## src/rtl/ram_pkg.sv

```systemverilog
// Shared types and helpers for the RAM round-robin arbiter.
package ram_pkg;

  typedef enum logic [1:0] {
    IDLE  = 2'd0,
    ISSUE = 2'd1,
    WAIT  = 2'd2,
    RESP  = 2'd3
  } state_t;

  localparam int DEF_ADDR_WIDTH = 5;
  localparam int DEF_DATA_WIDTH = 32;

  // Ceiling log2; clog2(1) = 0.
  function automatic int clog2(input int value);
    int result;
    result = 0;
    for (int i = 0; i < 31; i++) begin
      if ((1 << i) < value) result = i + 1;
    end
    return result;
  endfunction

endpackage

```

## src/rtl/rr_priority_pick.sv

```systemverilog
// Combinational round-robin selector: first set request after ptr, wrapping.
module rr_priority_pick #(
  parameter int NUM_REQ = 2,
  parameter int IDX_W   = 1
) (
  input  logic [NUM_REQ-1:0] req,
  input  logic [IDX_W-1:0]   ptr,
  output logic [IDX_W-1:0]   grant_idx,
  output logic               any_req
);

  logic [IDX_W-1:0] cand;

  always_comb begin
    grant_idx = '0;
    cand      = '0;
    any_req   = |req;
    // Walk from the farthest offset down so the nearest requester wins.
    for (int k = NUM_REQ; k >= 1; k--) begin
      cand = IDX_W'((int'(ptr) + k) % NUM_REQ);
      if (req[cand]) grant_idx = cand;
    end
  end

endmodule

```

## src/rtl/ram_rr_arbiter.sv

```systemverilog
// Round-robin sequencer sharing one single-port RAM between NUM_REQ clients.
module ram_rr_arbiter
  import ram_pkg::*;
#(
  parameter int NUM_REQ    = 2,
  parameter int ADDR_WIDTH = DEF_ADDR_WIDTH,
  parameter int DATA_WIDTH = DEF_DATA_WIDTH,
  parameter int TIMEOUT    = 8
) (
  input  logic                          clk,
  input  logic                          rstn,
  input  logic [NUM_REQ-1:0]            req,
  input  logic [NUM_REQ-1:0]            req_wr_rd,
  input  logic [NUM_REQ*ADDR_WIDTH-1:0] req_addr,
  input  logic [NUM_REQ*DATA_WIDTH-1:0] req_din,
  output logic [NUM_REQ-1:0]            ack,
  output logic                          rsp_err,
  output logic [DATA_WIDTH-1:0]         rsp_dout,
  output logic                          ram_en,
  output logic                          ram_valid,
  output logic                          ram_wr_rd,
  output logic [ADDR_WIDTH-1:0]         ram_addr,
  output logic [DATA_WIDTH-1:0]         ram_din,
  input  logic [DATA_WIDTH-1:0]         ram_dout,
  input  logic                          ram_ready,
  input  logic                          ram_error
);

  localparam int IDX_W = (NUM_REQ > 1) ? clog2(NUM_REQ) : 1;
  localparam int CNT_W = clog2(TIMEOUT + 1);

  logic [ADDR_WIDTH-1:0] addr_slice [NUM_REQ];
  logic [DATA_WIDTH-1:0] din_slice  [NUM_REQ];

  for (genvar gi = 0; gi < NUM_REQ; gi++) begin : g_slice
    assign addr_slice[gi] = req_addr[gi*ADDR_WIDTH +: ADDR_WIDTH];
    assign din_slice[gi]  = req_din[gi*DATA_WIDTH +: DATA_WIDTH];
  end

  state_t                state_reg, state_next;
  logic [IDX_W-1:0]      ptr_reg, ptr_next;
  logic [IDX_W-1:0]      idx_reg, idx_next;
  logic [CNT_W-1:0]      cnt_reg, cnt_next, cnt_inc;
  logic [IDX_W-1:0]      pick_idx;
  logic                  any_req;

  logic [NUM_REQ-1:0]    ack_next;
  logic                  rsp_err_next;
  logic [DATA_WIDTH-1:0] rsp_dout_next;
  logic                  ram_en_next, ram_valid_next, ram_wr_rd_next;
  logic [ADDR_WIDTH-1:0] ram_addr_next;
  logic [DATA_WIDTH-1:0] ram_din_next;

  rr_priority_pick #(
    .NUM_REQ (NUM_REQ),
    .IDX_W   (IDX_W)
  ) u_pick (
    .req       (req),
    .ptr       (ptr_reg),
    .grant_idx (pick_idx),
    .any_req   (any_req)
  );

  assign cnt_inc = cnt_reg + CNT_W'(1);

  // Outputs are computed for the state being entered so they appear registered.
  always_comb begin
    state_next     = state_reg;
    ptr_next       = ptr_reg;
    idx_next       = idx_reg;
    cnt_next       = cnt_reg;
    ack_next       = '0;
    rsp_err_next   = 1'b0;
    rsp_dout_next  = '0;
    ram_en_next    = 1'b0;
    ram_valid_next = 1'b0;
    ram_wr_rd_next = ram_wr_rd;
    ram_addr_next  = ram_addr;
    ram_din_next   = ram_din;
    case (state_reg)
      IDLE: begin
        if (any_req) begin
          state_next     = ISSUE;
          idx_next       = pick_idx;
          ptr_next       = pick_idx;
          ram_en_next    = 1'b1;
          ram_valid_next = 1'b1;
          ram_wr_rd_next = req_wr_rd[pick_idx];
          ram_addr_next  = addr_slice[pick_idx];
          ram_din_next   = din_slice[pick_idx];
        end
      end
      ISSUE: begin
        state_next = WAIT;
        cnt_next   = '0;
      end
      WAIT: begin
        if (ram_error) begin
          state_next   = RESP;
          ack_next     = NUM_REQ'(1) << idx_reg;
          rsp_err_next = 1'b1;
        end else if (ram_ready) begin
          state_next    = RESP;
          ack_next      = NUM_REQ'(1) << idx_reg;
          rsp_dout_next = ram_wr_rd ? '0 : ram_dout;
        end else begin
          cnt_next = cnt_inc;
          if (cnt_inc == CNT_W'(TIMEOUT)) begin
            state_next   = RESP;
            ack_next     = NUM_REQ'(1) << idx_reg;
            rsp_err_next = 1'b1;
          end
        end
      end
      RESP: begin
        state_next = IDLE;
      end
      default: begin
        state_next = IDLE;
      end
    endcase
  end

  always_ff @(posedge clk or negedge rstn) begin
    if (!rstn) begin
      state_reg <= IDLE;
      ptr_reg   <= IDX_W'(NUM_REQ - 1);
      idx_reg   <= '0;
      cnt_reg   <= '0;
      ack       <= '0;
      rsp_err   <= 1'b0;
      rsp_dout  <= '0;
      ram_en    <= 1'b0;
      ram_valid <= 1'b0;
      ram_wr_rd <= 1'b0;
      ram_addr  <= '0;
      ram_din   <= '0;
    end else begin
      state_reg <= state_next;
      ptr_reg   <= ptr_next;
      idx_reg   <= idx_next;
      cnt_reg   <= cnt_next;
      ack       <= ack_next;
      rsp_err   <= rsp_err_next;
      rsp_dout  <= rsp_dout_next;
      ram_en    <= ram_en_next;
      ram_valid <= ram_valid_next;
      ram_wr_rd <= ram_wr_rd_next;
      ram_addr  <= ram_addr_next;
      ram_din   <= ram_din_next;
    end
  end

endmodule

```

## config.mk

```make
export PLATFORM = ihp-sg13g2
export DESIGN_NAME = ram_rr_arbiter
export DESIGN_NICKNAME = d
export VERILOG_FILES = /design/src/rtl/ram_pkg.sv /design/src/rtl/rr_priority_pick.sv /design/src/rtl/ram_rr_arbiter.sv
export SDC_FILE = /design/constraint.sdc
export NUM_CORES = 1
export LEC_CHECK = 0
export BUFFER_PORTS_ARGS = -buffer_cell sg13g2_buf_2
export CAP_MARGIN = 40
export CORE_ASPECT_RATIO = 0.75
export CORE_UTILIZATION = 35
export CTS_CLUSTER_SIZE = 7
export DETAILED_ROUTE_END_ITERATION = 8
export PLACE_DENSITY = 0.67
export RECOVER_POWER = 100
export SLEW_MARGIN = 20
export SYNTH_ARGS = -nofsm -noshare
export SYNTH_HDL_FRONTEND = slang
export SYNTH_SLANG_ARGS = --single-unit
```

## constraint.sdc

```tcl
create_clock -name clk -period 1.1 [get_ports clk]
set_clock_uncertainty 0.1 [all_clocks]
set_input_delay 0.22 -clock clk [delete_from_list [all_inputs] [get_ports clk]]
set_output_delay 0.22 -clock clk [all_outputs]
set_load 0.02 [all_outputs]
```

## ihp-sg13g2_excerpts/config.mk

```make
# From ihp-sg13g2/config.mk (excerpt)
# The design's config.mk overrides what is set with ?=.
export DONT_USE_CELLS += \
sg13g2_lgcp_1 \
sg13g2_sighold \
sg13g2_slgcp_1 \
sg13g2_dfrbp_2
export MIN_ROUTING_LAYER    ?= Metal2
export MAX_ROUTING_LAYER    ?= Metal5
```

## ihp-sg13g2_excerpts/tech.lef

```lef
# From ihp-sg13g2/lef/sg13g2_tech.lef (excerpt)
LAYER Metal2
  TYPE ROUTING ;
  DIRECTION VERTICAL ;
  PITCH 0.48 ;
  WIDTH 0.20 ;
END Metal2
LAYER Metal3
  TYPE ROUTING ;
  DIRECTION HORIZONTAL ;
  PITCH 0.42 ;
  WIDTH 0.20 ;
END Metal3
LAYER Metal4
  TYPE ROUTING ;
  DIRECTION VERTICAL ;
  PITCH 0.48 ;
  WIDTH 0.20 ;
END Metal4
LAYER Metal5
  TYPE ROUTING ;
  DIRECTION HORIZONTAL ;
  PITCH 0.42 ;
  WIDTH 0.20 ;
END Metal5
# From ihp-sg13g2/lef/sg13g2_stdcell.lef (excerpt)
SITE CoreSite
  CLASS CORE ;
  SIZE 0.48 BY 3.78 ;
END CoreSite
```

## ihp-sg13g2_excerpts/setRC.tcl

```tcl
# From ihp-sg13g2/setRC.tcl (excerpt)
# Resistance in kohm and capacitance in pF, per um of wire. Final timing uses extracted values instead.
set_layer_rc -layer Metal2 -resistance 2.53519E-03 -capacitance 1.69121E-04
set_layer_rc -layer Metal3 -resistance 1.54329E-03 -capacitance 1.82832E-04
set_layer_rc -layer Metal4 -resistance 6.31424E-04 -capacitance 1.66454E-04
set_layer_rc -layer Metal5 -resistance 6.84051E-04 -capacitance 8.57431E-05
set_wire_rc -signal -resistance 2.07259E-03 -capacitance 1.73072E-04
set_wire_rc -clock -resistance 2.48603E-03 -capacitance 1.44812E-04
```

## ihp-sg13g2_excerpts/cells.lib

```liberty
/* Excerpt of the cell library that the flow read, with its values unchanged. It holds, for a
   selection of cell families, the type with the most total area after synthesis of run 1. Some
   cells of the worst setup path after layout of run 1 are included. Some of that path's arcs have
   their delay table, with only the index points near the path's slews and loads. Further tables are
   examples, with their first few index points only. Everything else is left out. */
/* ihp-sg13g2/lib/sg13g2_stdcell_typ_1p20V_25C.lib */
library (sg13g2_stdcell_typ_1p20V_25C) {
  delay_model : table_lookup;
  capacitive_load_unit (1,pf);
  leakage_power_unit : "1pW";
  time_unit : "1ns";
  voltage_unit : "1V";
  nom_temperature : 25;
  nom_voltage : 1.2;
  operating_conditions (sg13g2_stdcell_typ_1p20V_25C) {
    process : 1;
    temperature : 25;
    voltage : 1.2;
  }
  power_lut_template (POWER_7x7ds1) {
    variable_1 : input_transition_time;
    variable_2 : total_output_net_capacitance;
  }
  lu_table_template (TIMING_DELAY_7x7ds1) {
    variable_1 : input_net_transition;
    variable_2 : total_output_net_capacitance;
  }
  power_lut_template (passive_POWER_7x1ds1) {
    variable_1 : input_transition_time;
  }
  cell (sg13g2_a22oi_1) {
    area : 10.8486;
    cell_leakage_power : 138.865;
    pin (Y) {
      direction : "output";
      function : "!((A1*A2)+(B1*B2))";
      internal_power () {
        related_pin : "B2";
        rise_power (POWER_7x7ds1) {
          index_1 ("0.0186, 0.0966, 0.174");
          index_2 ("0.001, 0.0234, 0.039");
          values ( \
            "0.00281697, 0.00308297, 0.00307013", \
            "0.0025287, 0.00283682, 0.00290259", \
            "0.00258575, 0.00281569, 0.0028064" \
          );
        }
      }
    }
    pin (A1) {
      direction : "input";
      capacitance : 0.00310361;
    }
    pin (A2) {
      direction : "input";
      capacitance : 0.00309569;
    }
    pin (B1) {
      direction : "input";
      capacitance : 0.00303787;
    }
    pin (B2) {
      direction : "input";
      capacitance : 0.00301539;
    }
  }
  cell (sg13g2_and2_1) {
    area : 9.072;
    cell_leakage_power : 137.61;
    pin (X) {
      direction : "output";
      function : "(A*B)";
      timing () {
        related_pin : "A";
        timing_sense : positive_unate;
        timing_type : combinational;
        cell_rise (TIMING_DELAY_7x7ds1) {
          index_1 ("0.0186, 0.0966, 0.174");
          index_2 ("0.001, 0.0234");
          values ( \
            "0.0662975, 0.135082", \
            "0.0984872, 0.168245", \
            "0.119611, 0.190195" \
          );
        }
      }
    }
    pin (A) {
      direction : "input";
      capacitance : 0.00254256;
    }
    pin (B) {
      direction : "input";
      capacitance : 0.00253612;
    }
  }
  cell (sg13g2_buf_16) {
    area : 45.36;
    pin (X) {
      direction : "output";
      function : "A";
      timing () {
        related_pin : "A";
        timing_sense : positive_unate;
        timing_type : combinational;
        cell_rise (TIMING_DELAY_7x7ds1) {
          index_1 ("0.0186, 0.0966, 0.174");
          index_2 ("0.001, 0.3744");
          values ( \
            "0.0559696, 0.129942", \
            "0.09361, 0.168776", \
            "0.118026, 0.195208" \
          );
        }
      }
    }
    pin (A) {
      direction : "input";
      capacitance : 0.0170499;
    }
  }
  cell (sg13g2_dfrbpq_1) {
    area : 48.9888;
    cell_leakage_power : 510.516;
    pin (Q) {
      direction : "output";
      function : "IQ";
    }
    pin (CLK) {
      direction : "input";
      capacitance : 0.00276968;
      internal_power () {
        rise_power (passive_POWER_7x1ds1) {
          index_1 ("0.0186, 0.0966, 0.174");
          values ( \
            "0.0110468, 0.0106605, 0.0106869" \
          );
        }
      }
    }
    pin (D) {
      direction : "input";
      capacitance : 0.00141962;
    }
    pin (RESET_B) {
      direction : "input";
      capacitance : 0.00508666;
    }
    ff (IQ,IQN) {
      clear : "RESET_B'";
      clocked_on : "CLK";
      next_state : "D";
    }
  }
  cell (sg13g2_dfrbpq_2) {
    area : 50.8032;
    pin (Q) {
      direction : "output";
      function : "IQ";
      timing () {
        related_pin : "CLK";
        timing_sense : non_unate;
        timing_type : rising_edge;
        cell_rise (TIMING_DELAY_7x7ds1) {
          index_1 ("0.0186, 0.0966");
          index_2 ("0.001, 0.0468");
          values ( \
            "0.167479, 0.239245", \
            "0.205028, 0.276785" \
          );
        }
      }
    }
    pin (CLK) {
      direction : "input";
      capacitance : 0.00277906;
    }
    pin (D) {
      direction : "input";
      capacitance : 0.00142328;
    }
    pin (RESET_B) {
      direction : "input";
      capacitance : 0.00513072;
    }
    ff (IQ,IQN) {
      clear : "RESET_B'";
      clocked_on : "CLK";
      next_state : "D";
    }
  }
  cell (sg13g2_nand2b_2) {
    area : 14.5152;
    pin (Y) {
      direction : "output";
      function : "!(!A_N*B)";
      timing () {
        related_pin : "B";
        timing_sense : negative_unate;
        timing_type : combinational;
        cell_fall (TIMING_DELAY_7x7ds1) {
          index_1 ("0.0186, 0.0966");
          index_2 ("0.001, 0.0468");
          values ( \
            "0.0274965, 0.129096", \
            "0.0485484, 0.170376" \
          );
        }
      }
    }
    pin (A_N) {
      direction : "input";
      capacitance : 0.00219968;
    }
    pin (B) {
      direction : "input";
      capacitance : 0.00561566;
    }
  }
  cell (sg13g2_nor4_2) {
    area : 21.7728;
    pin (Y) {
      direction : "output";
      function : "!(A+B+C+D)";
      timing () {
        related_pin : "A";
        timing_sense : negative_unate;
        timing_type : combinational;
        cell_rise (TIMING_DELAY_7x7ds1) {
          index_1 ("0.0186, 0.0966");
          index_2 ("0.001, 0.0468, 0.078");
          values ( \
            "0.111204, 0.386114, 0.570494", \
            "0.13666, 0.41212, 0.597162" \
          );
        }
      }
    }
    pin (A) {
      direction : "input";
      capacitance : 0.00575888;
    }
    pin (B) {
      direction : "input";
      capacitance : 0.00571716;
    }
    pin (C) {
      direction : "input";
      capacitance : 0.00567206;
    }
    pin (D) {
      direction : "input";
      capacitance : 0.00553397;
    }
  }
  cell (sg13g2_o21ai_1) {
    area : 9.072;
    cell_leakage_power : 126.64;
    pin (Y) {
      direction : "output";
      function : "!((A1+A2)*B1)";
    }
    pin (A1) {
      direction : "input";
      capacitance : 0.00337155;
    }
    pin (A2) {
      direction : "input";
      capacitance : 0.0033406;
    }
    pin (B1) {
      direction : "input";
      capacitance : 0.00320963;
    }
  }
}
```

* Use of the excerpt's cells after synthesis of run 1
Cells by type:
- dfrbpq_1 | number 82, area 4017.1 µm²
- a22oi_1 | number 41, area 444.8 µm²
- o21ai_1 | number 45, area 408.2 µm²
- and2_1 | number 34, area 308.4 µm²
- buf_16 | number 1, area 45.4 µm²
- nor4_2 | number 1, area 21.8 µm²
- nand2b_2 | number 1, area 14.5 µm²
- types not in the excerpt (16) | number 90, area 800.2 µm²
- total | number 295, area 6060.4 µm²

* Worst setup path after layout of run 1, arc by arc
Loads are pin plus wire capacitance. Wire resistance can move a delay away from a plain table lookup.
Start of the path: path kind reg-to-reg, launch clock arrival 0.2900 ns
Arcs:
- dfrbpq_2 | arc CLK->Q, edges rise->rise, wire delay to the input 0.0000 ns, input transition 0.0282 ns, fanout 3, load 0.0128 pF, cell delay 0.1905 ns, output arrival 0.4805 ns
- buf_1 | arc A->X, edges rise->rise, wire delay to the input 0.0000 ns, input transition 0.0395 ns, fanout 1, load 0.0062 pF, cell delay 0.0740 ns, output arrival 0.5545 ns
- nand2b_2 | arc B->Y, edges rise->fall, wire delay to the input 0.0000 ns, input transition 0.0350 ns, fanout 3, load 0.0188 pF, cell delay 0.0730 ns, output arrival 0.6275 ns
- nor4_2 | arc A->Y, edges fall->rise, wire delay to the input 0.0004 ns, input transition 0.0684 ns, fanout 1, load 0.0130 pF, cell delay 0.1995 ns, output arrival 0.8274 ns
- buf_8 | arc A->X, edges rise->rise, wire delay to the input 0.0002 ns, input transition 0.1671 ns, fanout 7, load 0.0832 pF, cell delay 0.1489 ns, output arrival 0.9765 ns
- buf_16 | arc A->X, edges rise->rise, wire delay to the input 0.0007 ns, input transition 0.0574 ns, fanout 8, load 0.0275 pF, cell delay 0.0799 ns, output arrival 1.0572 ns
- and2_1 | arc A->X, edges rise->rise, wire delay to the input 0.0003 ns, input transition 0.0225 ns, fanout 1, load 0.0081 pF, cell delay 0.0896 ns, output arrival 1.1471 ns
At the end point: arrival time 1.1472 ns, data required time 1.1681 ns, slack 0.0209 ns

==> impl.org, run 1 <==
** Drt
- The detailed router used layers up to and including Metal4.
- DRC Markers :: 0
- Total Metal3 wirelength after detailed routing :: 7.06 mm
- For this block, wires on Metal2 add up to 8.69 mm.
- Total Wirelength :: 15.9 mm
- Vias per inst :: 5.20
- Number of iterations in the first detailed-routing pass :: 4
- Detail Route Metal4 WL :: 188 um
- DRT antenna net count :: 0
- The detailed router finished its first iteration with 141 violations.
- Routed vias :: 3015
- After detailed routing, the average wire length per cell comes to 27.5 um.

** Synth
- Post-synthesis area per instance :: 20.5 um^2
- Synthesized netlist net count :: 409
- Synth Register Bits :: 82
- Number of standard cells after synthesis :: 295
- Synth warn :: 1
- Sequential fraction of the synthesis area :: 66.3%
- Netlist cell types :: 23
- The mapped netlist covers 6060 um^2.

** Global route
- Global routing finished with a remaining overflow of 0.
- Number of global-route vias before repair :: 3223
- Largest net degree at the start of global routing :: 17
- The first global-routing pass estimated 23.0 mm of wire.
- Initial antenna violation count :: 0
- Overall Global Routing Usage :: 7.46%

** Placement
- The HPWL after detailed placement is 12.6 mm.
- Summing all placed instances gives a cell area of 7970 um^2.
- Dpl cells :: 511
- Routability-driven placement finished with a final weighted congestion of 0.592.
- Buffers on Ports :: 188

** Hold path
- Type of the tightest min-delay check :: input port to flop
- Beginning of the worst hold path :: req_addr[3]

** Clocking
- The number of clock buffers added by TritonCTS is 17.
- CTS tree :: built
- The later pin in the worst-skew pair is clocked with a latency of 0.29 ns.
- After clock tree synthesis, the clock-pin slew on the worst setup and hold paths is 0.03 ns.
- Clock tree synthesis selected as its root buffer the cell sg13g2_buf_8.
- Counting along the longest clock path gives a buffer depth of 2.
- Depth of the CTS H-tree :: 4
- CTS saw 82 sinks.

** Layout
- The sequential cells in the finished layout cover a total of 4020 um^2.
- Post-route cell area :: 9600 um^2
- In the final layout, the multi-input gates occupy 1470 um^2.
- Relative to the synthesized area, the layout overhead comes to 58.4%.
- Filler instances :: 872
- Net count of the finished layout :: 682
- The repair_antennas step left the layout with diodes totalling 0.
- Of the cells placed in the final design, the portion with a size suffix greater than 1 is 40.5%.
- Final standard cell count with taps included and fillers excluded :: 580
- Largest regs :: ram_din (32), rsp_dout (32), ram_addr (5)

** Setup path
- Flop2flop setup slack :: 0.02 ns
- Category of the most critical setup path :: flop to flop
- Worst setup path startpoint :: state_reg[1]
- Arrival time worst endpoint :: 1.15 ns
- Along the worst path, the maximum fanout reaches 8.
- The largest individual stage delay along the critical path comes from the cell sg13g2_nor4_2.
- Largest stage delay on the critical path :: 0.20 ns
- Type of origin of the critical path :: flop
- Walking the worst path, the cells encountered are buf_1 > nand2b_2 > nor4_2 > buf_8 > buf_16 > and2_1.
- Required time at the worst-slack endpoint :: 1.17 ns
- The startpoint identified for the worst register-to-register timing path is state_reg[1].
- STA classifies the critical path endpoint as a flop.

** Power and ir drop
- The analysis attributes to net switching a power of 2.83 mW.
- In this run, the clock network consumes 27.1% of the power.
- Combinational logic is responsible for 25.3% of the overall power.
- Net switching is 24.1% of the power.
- Proportion of power drawn by flip-flops and latches :: 47.6%
- Static leakage power :: 530 nW
- Across the VDD grid, the largest voltage drop is 11.5 mV.
- For this design the ratio of total power to cell area is 1220 nW/um^2.
- Cell internal power was estimated by the tool at 8.93 mW.
- The completed layout was analyzed and its total power is 11.8 mW.

** STA
- After layout, the minimum clock period comes to 1.08 ns.
- The final-report max-slew violation count is 0.
- Setup repair after global routing could not meet its margin everywhere.
- Based on the critical path, the design can be clocked at up to 927 MHz.
- Period utilisation layout :: 98.1%
- In the final timing run, aggregate negative setup slack is 0 ns.
- At the pin with the least slew margin, the transition time is 0.222 ns.
- The number of max-fanout violations in the final report came to 1.
- Worst slew slack as a fraction of its limit :: 91.1%
- Hold is met by 0.0279 ns.
- Number of hold-slack violations in the final timing report :: 0
- Setup violators final :: 0

** Outcome
- Outcome :: finished with violations
- The final reports fail on max-fanout violations.

** Floorplan
- The die covers 27900 um^2.
- The initial utilization of the core area, before any placement, comes to 36.5%.
- Die X :: 187 um
- Vertical extent of the die :: 149 um
- Total I/O pin count :: 189
- During tapcell insertion the tool placed 0 well taps.
- In this run the standard cell core region covers 16600 um^2.
- The floorplan has 29 rows.

** Flow run
- Across the run, the number of max-cap violations was 0.
## worst max-delay path: cells and delay by family, from the launching register on
| family | cells | cell delay (ns) |
|---|---|---|
| AND/OR/NAND/NOR | 3 | 0.36 |
| flip-flops | 1 | 0.19 |
| buffers and inverters | 3 | 0.30 |
## through the flow
step	util (%)	worst slack, ns
2_1_floorplan	-	0.00564
3_3_place_gp	47.9	-0.0390
3_5_place_dp	47.9	-0.0568
4_1_cts	56.1	0.0100
5_1_grt	57.7	-0.0622
6_report	57.7	0.0209
## per-layer routing
metal | vias up | track usage [%]
Metal5 | - | 0
Metal4 | 0 | 0
Metal3 | 35 | 11.9
Metal2 | 1361 | 18.5
Metal1 | 1619 | -
## area by class of cell
type	instances	area share, %
repair buffers	274	31.9
flip-flops and latches	82	41.9
inverters	42	2.38
clock inverters	14	0.794
multi-input cells	151	15.3
clock buffers	17	7.80
## worst paths after layout
| check | to | cells after the start |
|---|---|---|
| min in group asynchronous | ram_din[20] | 1 |
| max in group asynchronous | ram_din[6] | 3 |
| worst max register to register | rsp_dout[24] | 6 |
| worst max-delay path | rsp_dout[24] | 6 |
| worst min-delay path | ram_addr[3] | 3 |
| worst min register to register | ack[0] | 1 |
## kinds of logic (layout without fill, tap and decap cells)
kind of cell	count (synthesis)	in the layout	share of synthesized area [%]
buffers and inverters	62	347	9.58
xor gates and xnor gates	1	1	0.240
DFF	82	82	66.3
AOI/OAI and AO/OA	89	89	14.6
and+or+nand+nor	61	61	9.25
## Yosys cell counts
cell type        number  area (um^2)
sg13g2_xor2_1         1         14.5
sg13g2_dfrbpq_1      82         4020
sg13g2_nand2b_2       1         14.5
sg13g2_buf_1          1         7.26
sg13g2_and3_1         2         25.4
sg13g2_nor2b_1        1         9.07
sg13g2_nand2b_1       5         45.4
sg13g2_a21oi_1        1         9.07
sg13g2_nor4_2         1         21.8
sg13g2_a21o_1         2         25.4
sg13g2_buf_16         1         45.4
sg13g2_a22oi_1       41          445
sg13g2_inv_1         42          229
sg13g2_nand2_1        4         29.0
sg13g2_nor4_1         1         10.9
sg13g2_nand3_1        4         36.3
sg13g2_o21ai_1       45          408
sg13g2_buf_4          1         14.5
sg13g2_buf_8          9          212
sg13g2_nor3_1         1         9.07
sg13g2_buf_2          8         72.6
sg13g2_nor2_1         7         50.8
sg13g2_and2_1        34          308
## power groups by stage
| stage | Sequential, mW | Clock [mW] | Combinational (mW) |
|---|---|---|---|
| floorplan | 6.01 | 0 | 1.17 |
| global placement | 5.60 | 0 | 2.65 |
| detailed placement | 5.63 | 0 | 2.67 |
| CTS | 5.61 | 3.26 | 2.76 |
| global route | 5.67 | 3.38 | 3.22 |
| finish | 5.59 | 3.19 | 2.98 |
## cells in the final DEF, fill, tap and decap left out, types with 4 or more instances in the layout
master and count:
sg13g2_nand2_1 4, sg13g2_dfrbpq_1 80, sg13g2_nor2_1 6, sg13g2_nand3_1 4, sg13g2_and2_1 34, sg13g2_buf_1 30
sg13g2_buf_16 20, sg13g2_buf_2 189, sg13g2_a22oi_1 41, sg13g2_inv_1 56, sg13g2_buf_8 17, sg13g2_dlygate4sd3_1 33
sg13g2_nand2b_1 5, sg13g2_o21ai_1 45
## what timing repair did
action / in CTS / in global routing
setup buffers: 0 / 5
setup endpoints to repair: 35 / 55
pin swaps: 0 / 27
hold buffers: 32 / 1
hold endpoints to repair: 32 / 1
gates resized for setup: 5 / 31
No activity file was read; power rests on OpenSTA's default activity.
==> run 2: changes to the inputs <==
--- a/config.mk
+++ b/config.mk
@@ -7,12 +7,15 @@
 export LEC_CHECK = 0
 export BUFFER_PORTS_ARGS = -buffer_cell sg13g2_buf_2
 export CAP_MARGIN = 40
+export CELL_PAD_IN_SITES_DETAIL_PLACEMENT = 0
+export CELL_PAD_IN_SITES_GLOBAL_PLACEMENT = 1
 export CORE_ASPECT_RATIO = 0.75
-export CORE_UTILIZATION = 35
+export CORE_UTILIZATION = 32
 export CTS_CLUSTER_SIZE = 7
 export DETAILED_ROUTE_END_ITERATION = 8
-export PLACE_DENSITY = 0.67
+export PLACE_DENSITY_LB_ADDON = 0.1
 export RECOVER_POWER = 100
+export REMOVE_ABC_BUFFERS = 1
 export SLEW_MARGIN = 20
 export SYNTH_ARGS = -nofsm -noshare
 export SYNTH_HDL_FRONTEND = slang
==> impl.org, run 2 (same netlist as run 1, synthesis figures left out) <==
** Outcome
- The flow ran to the end, but the final reports show violations.
- The final reports fail on max-fanout violations.

** Drt
- Number of DRC violations after detailed-routing iteration 0 :: 86
- In this run the top signal layer used is Metal4.
- After detailed routing, the average wire length per cell comes to 27.1 um.
- The pre-antenna-repair detailed-routing pass consisted of 4 iterations.
- For this block, the via count after detailed routing is 2934.
- Detailed routing placed a total of 69 um of wire on Metal4.
- Summed over all layers, the routed wires come to 15.7 mm.
- After detailed routing, the wire length on Metal2 is 8.77 mm.
- In the routed layout, each cell is associated on average with a via count of 5.08.
- The count of nets left with antenna violations once routing finished came out at 0.
- Total Metal3 wirelength after detailed routing :: 6.85 mm
- For this run, design rule violations remaining after detail routing come to 0.

** Hold path
- Type of the tightest min-delay check :: input port to flop
- Along the worst hold path, the cell count comes to 3.
- Beginning of the worst hold path :: req_din[7]
- The worst hold path terminates at ram_din[7].

** Setup path
- STA classifies the critical path endpoint as a flop.
- The worst setup path is of the flop to flop kind.
- Beginning of the worst register-to-register path :: state_reg[1]
- CP Max Fanout :: 7
- Slowest stage cell, crit path :: sg13g2_dfrbpq_2
- The critical path contains buffers and inverters numbering 3 combined.
- Required time at the worst-slack endpoint :: 1.18 ns
- The critical path goes through buf_2 > nand2b_2 > nor4_2 > buf_8 > buf_2 > and2_1.
- Data arrives at the worst endpoint at 1.12 ns.
- Worst R2R Path Depth :: 6
- The worst setup path is launched from a flop.
- The largest single stage delay on the critical path is 0.19 ns.
- The most numerous cell type found on the critical path is sg13g2_buf_2.
- Flop2flop setup slack :: 0.06 ns
- Largest delay share family, worst path :: simple AND/OR/NAND/NOR gates
- Worst flop-to-flop path endpoint :: rsp_dout[2]

** Global route
- Global-route wire length before repair :: 23.7 mm
- Largest net degree at the start of global routing :: 17
- Number of global-route vias before repair :: 3277
- Final global-route overflow total :: 0
- The initial antenna violation count came to 0.
- Global routing used 7.18% of the available tracks.

** Clocking
- Counting along the longest clock path gives a buffer depth of 2.
- Clock root cell :: sg13g2_buf_8
- In this run the number of H-tree levels came out at 4.
- TritonCTS built the clock tree.
- The later pin in the worst-skew pair is clocked with a latency of 0.29 ns.
- TritonCTS Buffers :: 17
- Clk sink count :: 82
- Clock-pin slew was measured on the worst setup and hold paths at 0.03 ns.

** Power and ir drop
- Total Power :: 11.6 mW
- For this design the static power due to leakage is 648 nW.
- VDD sags by at most 17.1 mV.
- Power Dens Cells :: 1230 nW/um^2

** Layout
- The final layout contains 680 nets.
- Filler instances :: 1080
- The library cell used most frequently in the layout, excluding fill and tap cells, is sg13g2_buf_2.
- The library cells used most frequently in the layout, excluding fill and tap cells, are sg13g2_buf_2, sg13g2_dfrbpq_1, sg13g2_inv_1, sg13g2_o21ai_1, sg13g2_a22oi_1.
- The repair_antennas step left the layout with diodes totalling 0.
- The finished layout holds 578 standard cells, fillers aside.
- Layout overhead on the synthesized area :: 54.9%
- In the final layout, the registers with the most flip-flops are ram_din (32), rsp_dout (32), ram_addr (5).
- Layout cell share with drive strength beyond 1 :: 40.5%

** Floorplan
- Starting Density :: 32.7%
- Placement Rows :: 31
- Tapcell Cnt :: 0
- Measured along the y axis, the die boundary spans 154 um.
- Total I/O pin count :: 189
- The core region is 18600 um^2.
- Die X :: 194 um
- The floorplan step defined a die boundary enclosing 29900 um^2.

** STA
- Setup violators final :: 0
- Max-slew violation total from the final report :: 0
- Of the available clock period, the critical path in the final layout requires 94.8%.
- Number of hold-slack violations in the final timing report :: 0
- For the pin with the worst max-slew slack, the measured transition is 0.231 ns.
- Unrepaired setup endpoints after global routing :: yes
- Worst slew slack as a fraction of its limit :: 90.8%
- After layout, the minimum clock period comes to 1.04 ns.
- Worst Slack Setup Final :: 0.0572 ns
- Max-fanout violation count :: 1
- Top achievable clock speed :: 959 MHz

** Placement
- Counting tap cells, the placed design contains a total of 511 instances.
- Sum of net half-perimeters after detailed placement :: 12.5 mm
- Buffers on Ports :: 188
- Last weighted congestion value of the routability-driven placer :: 0.574
- OpenSTA, run right after detailed placement, puts the worst setup slack at 0.00322 ns.

** Flow run
- Max cap viols :: 0
## run 2: cell count changes in the layout (fill, tap and decap cells not counted)
cell	previous run	this run
sg13g2_buf_1	30	28
sg13g2_nor3_2	0	1
sg13g2_buf_8	17	12
sg13g2_buf_2	189	196
sg13g2_dfrbpq_2	2	1
sg13g2_nor3_1	1	0
sg13g2_dlygate4sd3_1	33	34
sg13g2_dfrbpq_1	80	81
sg13g2_buf_16	20	16
sg13g2_buf_4	2	3
## run 2: area by class of cell
type	count	area, um^2	area share (%)
timing repair buffer	272	2840	30.2
clock buffer	17	749	7.98
sequential	82	4020	42.8
multi-input combinational	151	1480	15.7
clock inverter	14	76.2	0.812
inverter	42	229	2.44
## run 2: worst max-delay path by stage
stage	startpoint	to	slack (ns)	cells past startpoint
after CTS	state_reg[0]	ram_din[16]	0.009	6
after floorplan	state_reg[0]	rsp_dout[0]	-0.26	3
after global routing	state_reg[1]	rsp_dout[5]	-0.02	6
after detailed placement	req[0]	ram_din[3]	0.003	7
final	state_reg[1]	rsp_dout[2]	0.06	6
after global placement	req[0]	ram_din[16]	0.02	7
## run 2: repair_timing
item	4_1_cts	5_1_grt
hold buffers	32	2
setup buffers	0	2
endpoints found under the setup margin	0	38
endpoints found under the hold margin	32	2
gates resized for setup	0	9
## run 2: power breakdown
part           switching (mW)  internal, mW
Clock                   0.991          2.21
Combinational            1.52          1.27
Sequential              0.276          5.29
Total                    2.78          8.78
## run 2: through the flow
stage                     instance area, um^2  utilization [%]  setup TNS, ns  hold slack, ns
after detailed placement                 8050             43.4              0           0.162
after global placement                   8050             43.4              0           0.168
after floorplan                          5710                -         -15.26           0.143
after global routing                     9390             50.6         -0.361        0.000476
after CTS                                9400             50.6              0         0.00119
final                                    9390             50.6              0          0.0185
## run 2: layer usage
metal | track usage (%) | up-vias
Metal5 | 0 | -
Metal1 | - | 1612
Metal3 | 11.8 | 19
Metal2 | 17.5 | 1303
Metal4 | 0 | 0
## run 2: worst min-delay path, stage by stage
cell and delay (ns):
sg13g2_buf_2 0.05, sg13g2_a22oi_1 0.05, sg13g2_o21ai_1 0.03
==> run 3: changes to the inputs <==
--- a/config.mk
+++ b/config.mk
@@ -9,7 +9,7 @@
 export CAP_MARGIN = 40
 export CELL_PAD_IN_SITES_DETAIL_PLACEMENT = 0
 export CELL_PAD_IN_SITES_GLOBAL_PLACEMENT = 1
-export CORE_ASPECT_RATIO = 0.75
+export CORE_ASPECT_RATIO = 2
 export CORE_UTILIZATION = 32
 export CTS_CLUSTER_SIZE = 7
 export DETAILED_ROUTE_END_ITERATION = 8
==> impl.org, run 3 (same netlist as run 1, synthesis figures left out) <==
** Floorplan
- Tapcell Cnt :: 0
- Total I/O pin count :: 189
- Starting Density :: 32.4%
- Core ar. :: 18700 um^2
- The die is 230 um tall.
- Placement Rows :: 51
- Die Footprint :: 30400 um^2
- Measured along the x axis, the die boundary spans 132 um.

** Clocking
- Clock-pin slew was measured on the worst setup and hold paths at 0.03 ns.
- Clock root cell :: sg13g2_buf_8
- TritonCTS Buffers :: 17
- Worst skew pair latency :: 0.30 ns
- Depth of the CTS H-tree :: 4
- Counting every sink on the clock net gives 82.
- Number of buffers on the longest clock path :: 2
- TritonCTS built the clock tree.

** Global route
- The first global-routing pass estimated 23.4 mm of wire.
- Final global-route overflow total :: 0
- Global routing usage on Metal4 :: 0.140%
- The initial antenna violation count was 0.
- Global routing Metal2 resource utilization :: 19.8%
- Largest net degree at the start of global routing :: 17
- In the global route stage, Metal3 resource usage came out at 10.5%.
- After global routing, the most crowded layer is Metal2.
- Overall Global Routing Usage :: 7.31%
- The via count of the first global-routing pass is 3136.

** Setup path
- Worst flop-to-flop path endpoint :: rsp_dout[11]
- For the worst setup path, the data required time is 1.19 ns.
- Counting cells, the worst reg-to-reg path comes to 5.
- STA classifies the critical path startpoint as a flop.
- Crit. End Element :: flop
- In this run the worst path has a maximum fanout of 8.
- Tracing the worst setup path back leads to its startpoint at state_reg[0].
- Beginning of the worst register-to-register path :: state_reg[0]
- For flop-to-flop paths, the worst setup slack is 0.05 ns.
- Category of the most critical setup path :: flop to flop
- Arrival time worst endpoint :: 1.13 ns

** Placement
- Buffers placed on the I/O ports in this run total 188.
- Last weighted congestion value of the routability-driven placer :: 0.563
- Once detailed placement completed, the half-perimeter wirelength came to 12.9 mm.

** Power and ir drop
- In this run switching power makes up 24.2% of total power.
- Of the total power, combinational logic draws 24.6%.
- VDD IR-drop max :: 12.4 mV
- Total Power :: 11.6 mW
- P_int :: 8.81 mW
- Switching power total :: 2.81 mW
- Power Dens Cells :: 1220 nW/um^2
- Static leakage power :: 652 nW
- Portion of total power attributed to the clock network :: 27.4%
- Proportion of power drawn by flip-flops and latches :: 48.0%

** Flow run
- Max cap viols :: 0

** Outcome
- The run finished, with violations left.
- The checks that failed: max-fanout violations.

** Layout
- The library cell used most frequently in the layout, excluding fill and tap cells, is sg13g2_buf_2.
- In the final design database the tool counted 689 nets.
- Layout overhead on the synthesized area :: 57.3%
- Summing all flip-flop and latch instances after layout gives 4020 um^2.
- Most frequent cells in the layout :: sg13g2_buf_2, sg13g2_dfrbpq_1, sg13g2_inv_1, sg13g2_o21ai_1
- In the final layout, the share of cells above drive strength 1 is 39.9%.
- Antenna diode count :: 0
- Filler instances :: 1070
- Area of combinational cells with multiple inputs :: 1480 um^2
- At the end of the flow the core is filled with cells to 51.0%.
- The largest registers in the layout are ram_din (32), rsp_dout (32), ram_addr (5).

** Drt
- Routed vias :: 2944
- Number of iterations in the first detailed-routing pass :: 4
- For this run, design rule violations remaining after detail routing come to 0.
- In the routed layout, each cell is associated on average with a via count of 5.02.
- Total Wirelength :: 16.1 mm
- Number of DRC violations after detailed-routing iteration 0 :: 144
- After detailed routing, the average wire length per cell comes to 27.5 um.
- DRT antenna net count :: 0

** Hold path
- Min-Delay Endpoint :: ram_din[23]
- Type of the tightest min-delay check :: input port to flop
- Along the worst hold path, the cell count comes to 3.
- Beginning of the worst hold path :: req_din[23]

** STA
- Setup violations remaining at the end of the flow were counted as 0.
- The final critical path takes up 95.0% of the cycle.
- At the pin with the least slew margin, the transition time is 0.222 ns.
- Based on the critical path, the design can be clocked at up to 956 MHz.
- The final hold violation count came to 0.
- Headroom to the max-slew limit came out at 91.2%.
- After layout, the minimum clock period comes to 1.05 ns.
- The final-report max-slew violation count came to 0.
- Setup repair after global routing could not meet its margin everywhere.
- The number of max-fanout violations in the final report is 1.
[run 3: area by class of cell]
cell class | instances | area share [%]
multi-input cells | 151 | 15.5
clock buffers | 17 | 7.86
repair buffers | 281 | 31.3
clock inverters | 14 | 0.799
flip-flops and latches | 82 | 42.2
inverters | 42 | 2.40
[run 3: how the worst max path moves through the flow]
| stage | end | slack [ns] | cells past startpoint |
|---|---|---|---|
| 2_1_floorplan | rsp_dout[0] | -0.26 | 3 |
| 3_3_place_gp | ram_din[5] | -0.04 | 5 |
| 3_5_place_dp | ram_din[25] | -0.04 | 6 |
| 4_1_cts | rsp_dout[11] | 0.01 | 5 |
| 5_1_grt | rsp_dout[9] | -0.03 | 5 |
| 6_report | rsp_dout[11] | 0.05 | 5 |
[run 3: critical path, cell delays in order, from the launching register on]
cell             delay (ns)
sg13g2_dfrbpq_2        0.19
sg13g2_nand2b_2        0.12
sg13g2_nor4_2          0.15
sg13g2_buf_2           0.18
sg13g2_buf_8           0.11
sg13g2_and2_1          0.08
[run 3: through the flow]
| step | hold WS (ns) | cells | cell area (um^2) | setup slack [ns] | setup TNS, ns |
|---|---|---|---|---|---|
| 6_report | 0.0229 | 587 | 9530 | 0.0545 | 0 |
| 3_3_place_gp | 0.157 | 513 | 8010 | -0.0387 | -0.451 |
| 2_1_floorplan | 0.143 | 275 | 5710 | -0.256 | -15.26 |
| 3_5_place_dp | 0.159 | 513 | 8010 | -0.0361 | -0.520 |
| 4_1_cts | 0.00116 | 576 | 9370 | 0.0148 | 0 |
| 5_1_grt | 0.000582 | 587 | 9530 | -0.0294 | -0.237 |
[run 3: power groups by stage]
stage                     registers [mW]  clock network, mW  logic (mW)
final                               5.58               3.19        2.85
after global routing                5.64               3.38        3.14
after CTS                           5.58               3.25        2.85
after global placement              5.59                  0        2.75
after floorplan                     6.04                  0       0.809
after detailed placement            5.60                  0        2.76
[run 3: what timing repair did]
item,4_1_cts,5_1_grt
hold buffers,32,9
resized for setup,3,10
pin swaps,1,7
endpoints found under the setup margin,19,38
endpoints found under the hold margin,32,7
setup buffers,0,2
[run 3: metal layers]
| metal | vias to the layer above | routed length, um |
|---|---|---|
| Metal3 | 27 | 6670 |
| Metal1 | 1637 | - |
| Metal5 | - | 0 |
| Metal4 | 0 | 214 |
| Metal2 | 1280 | 9260 |
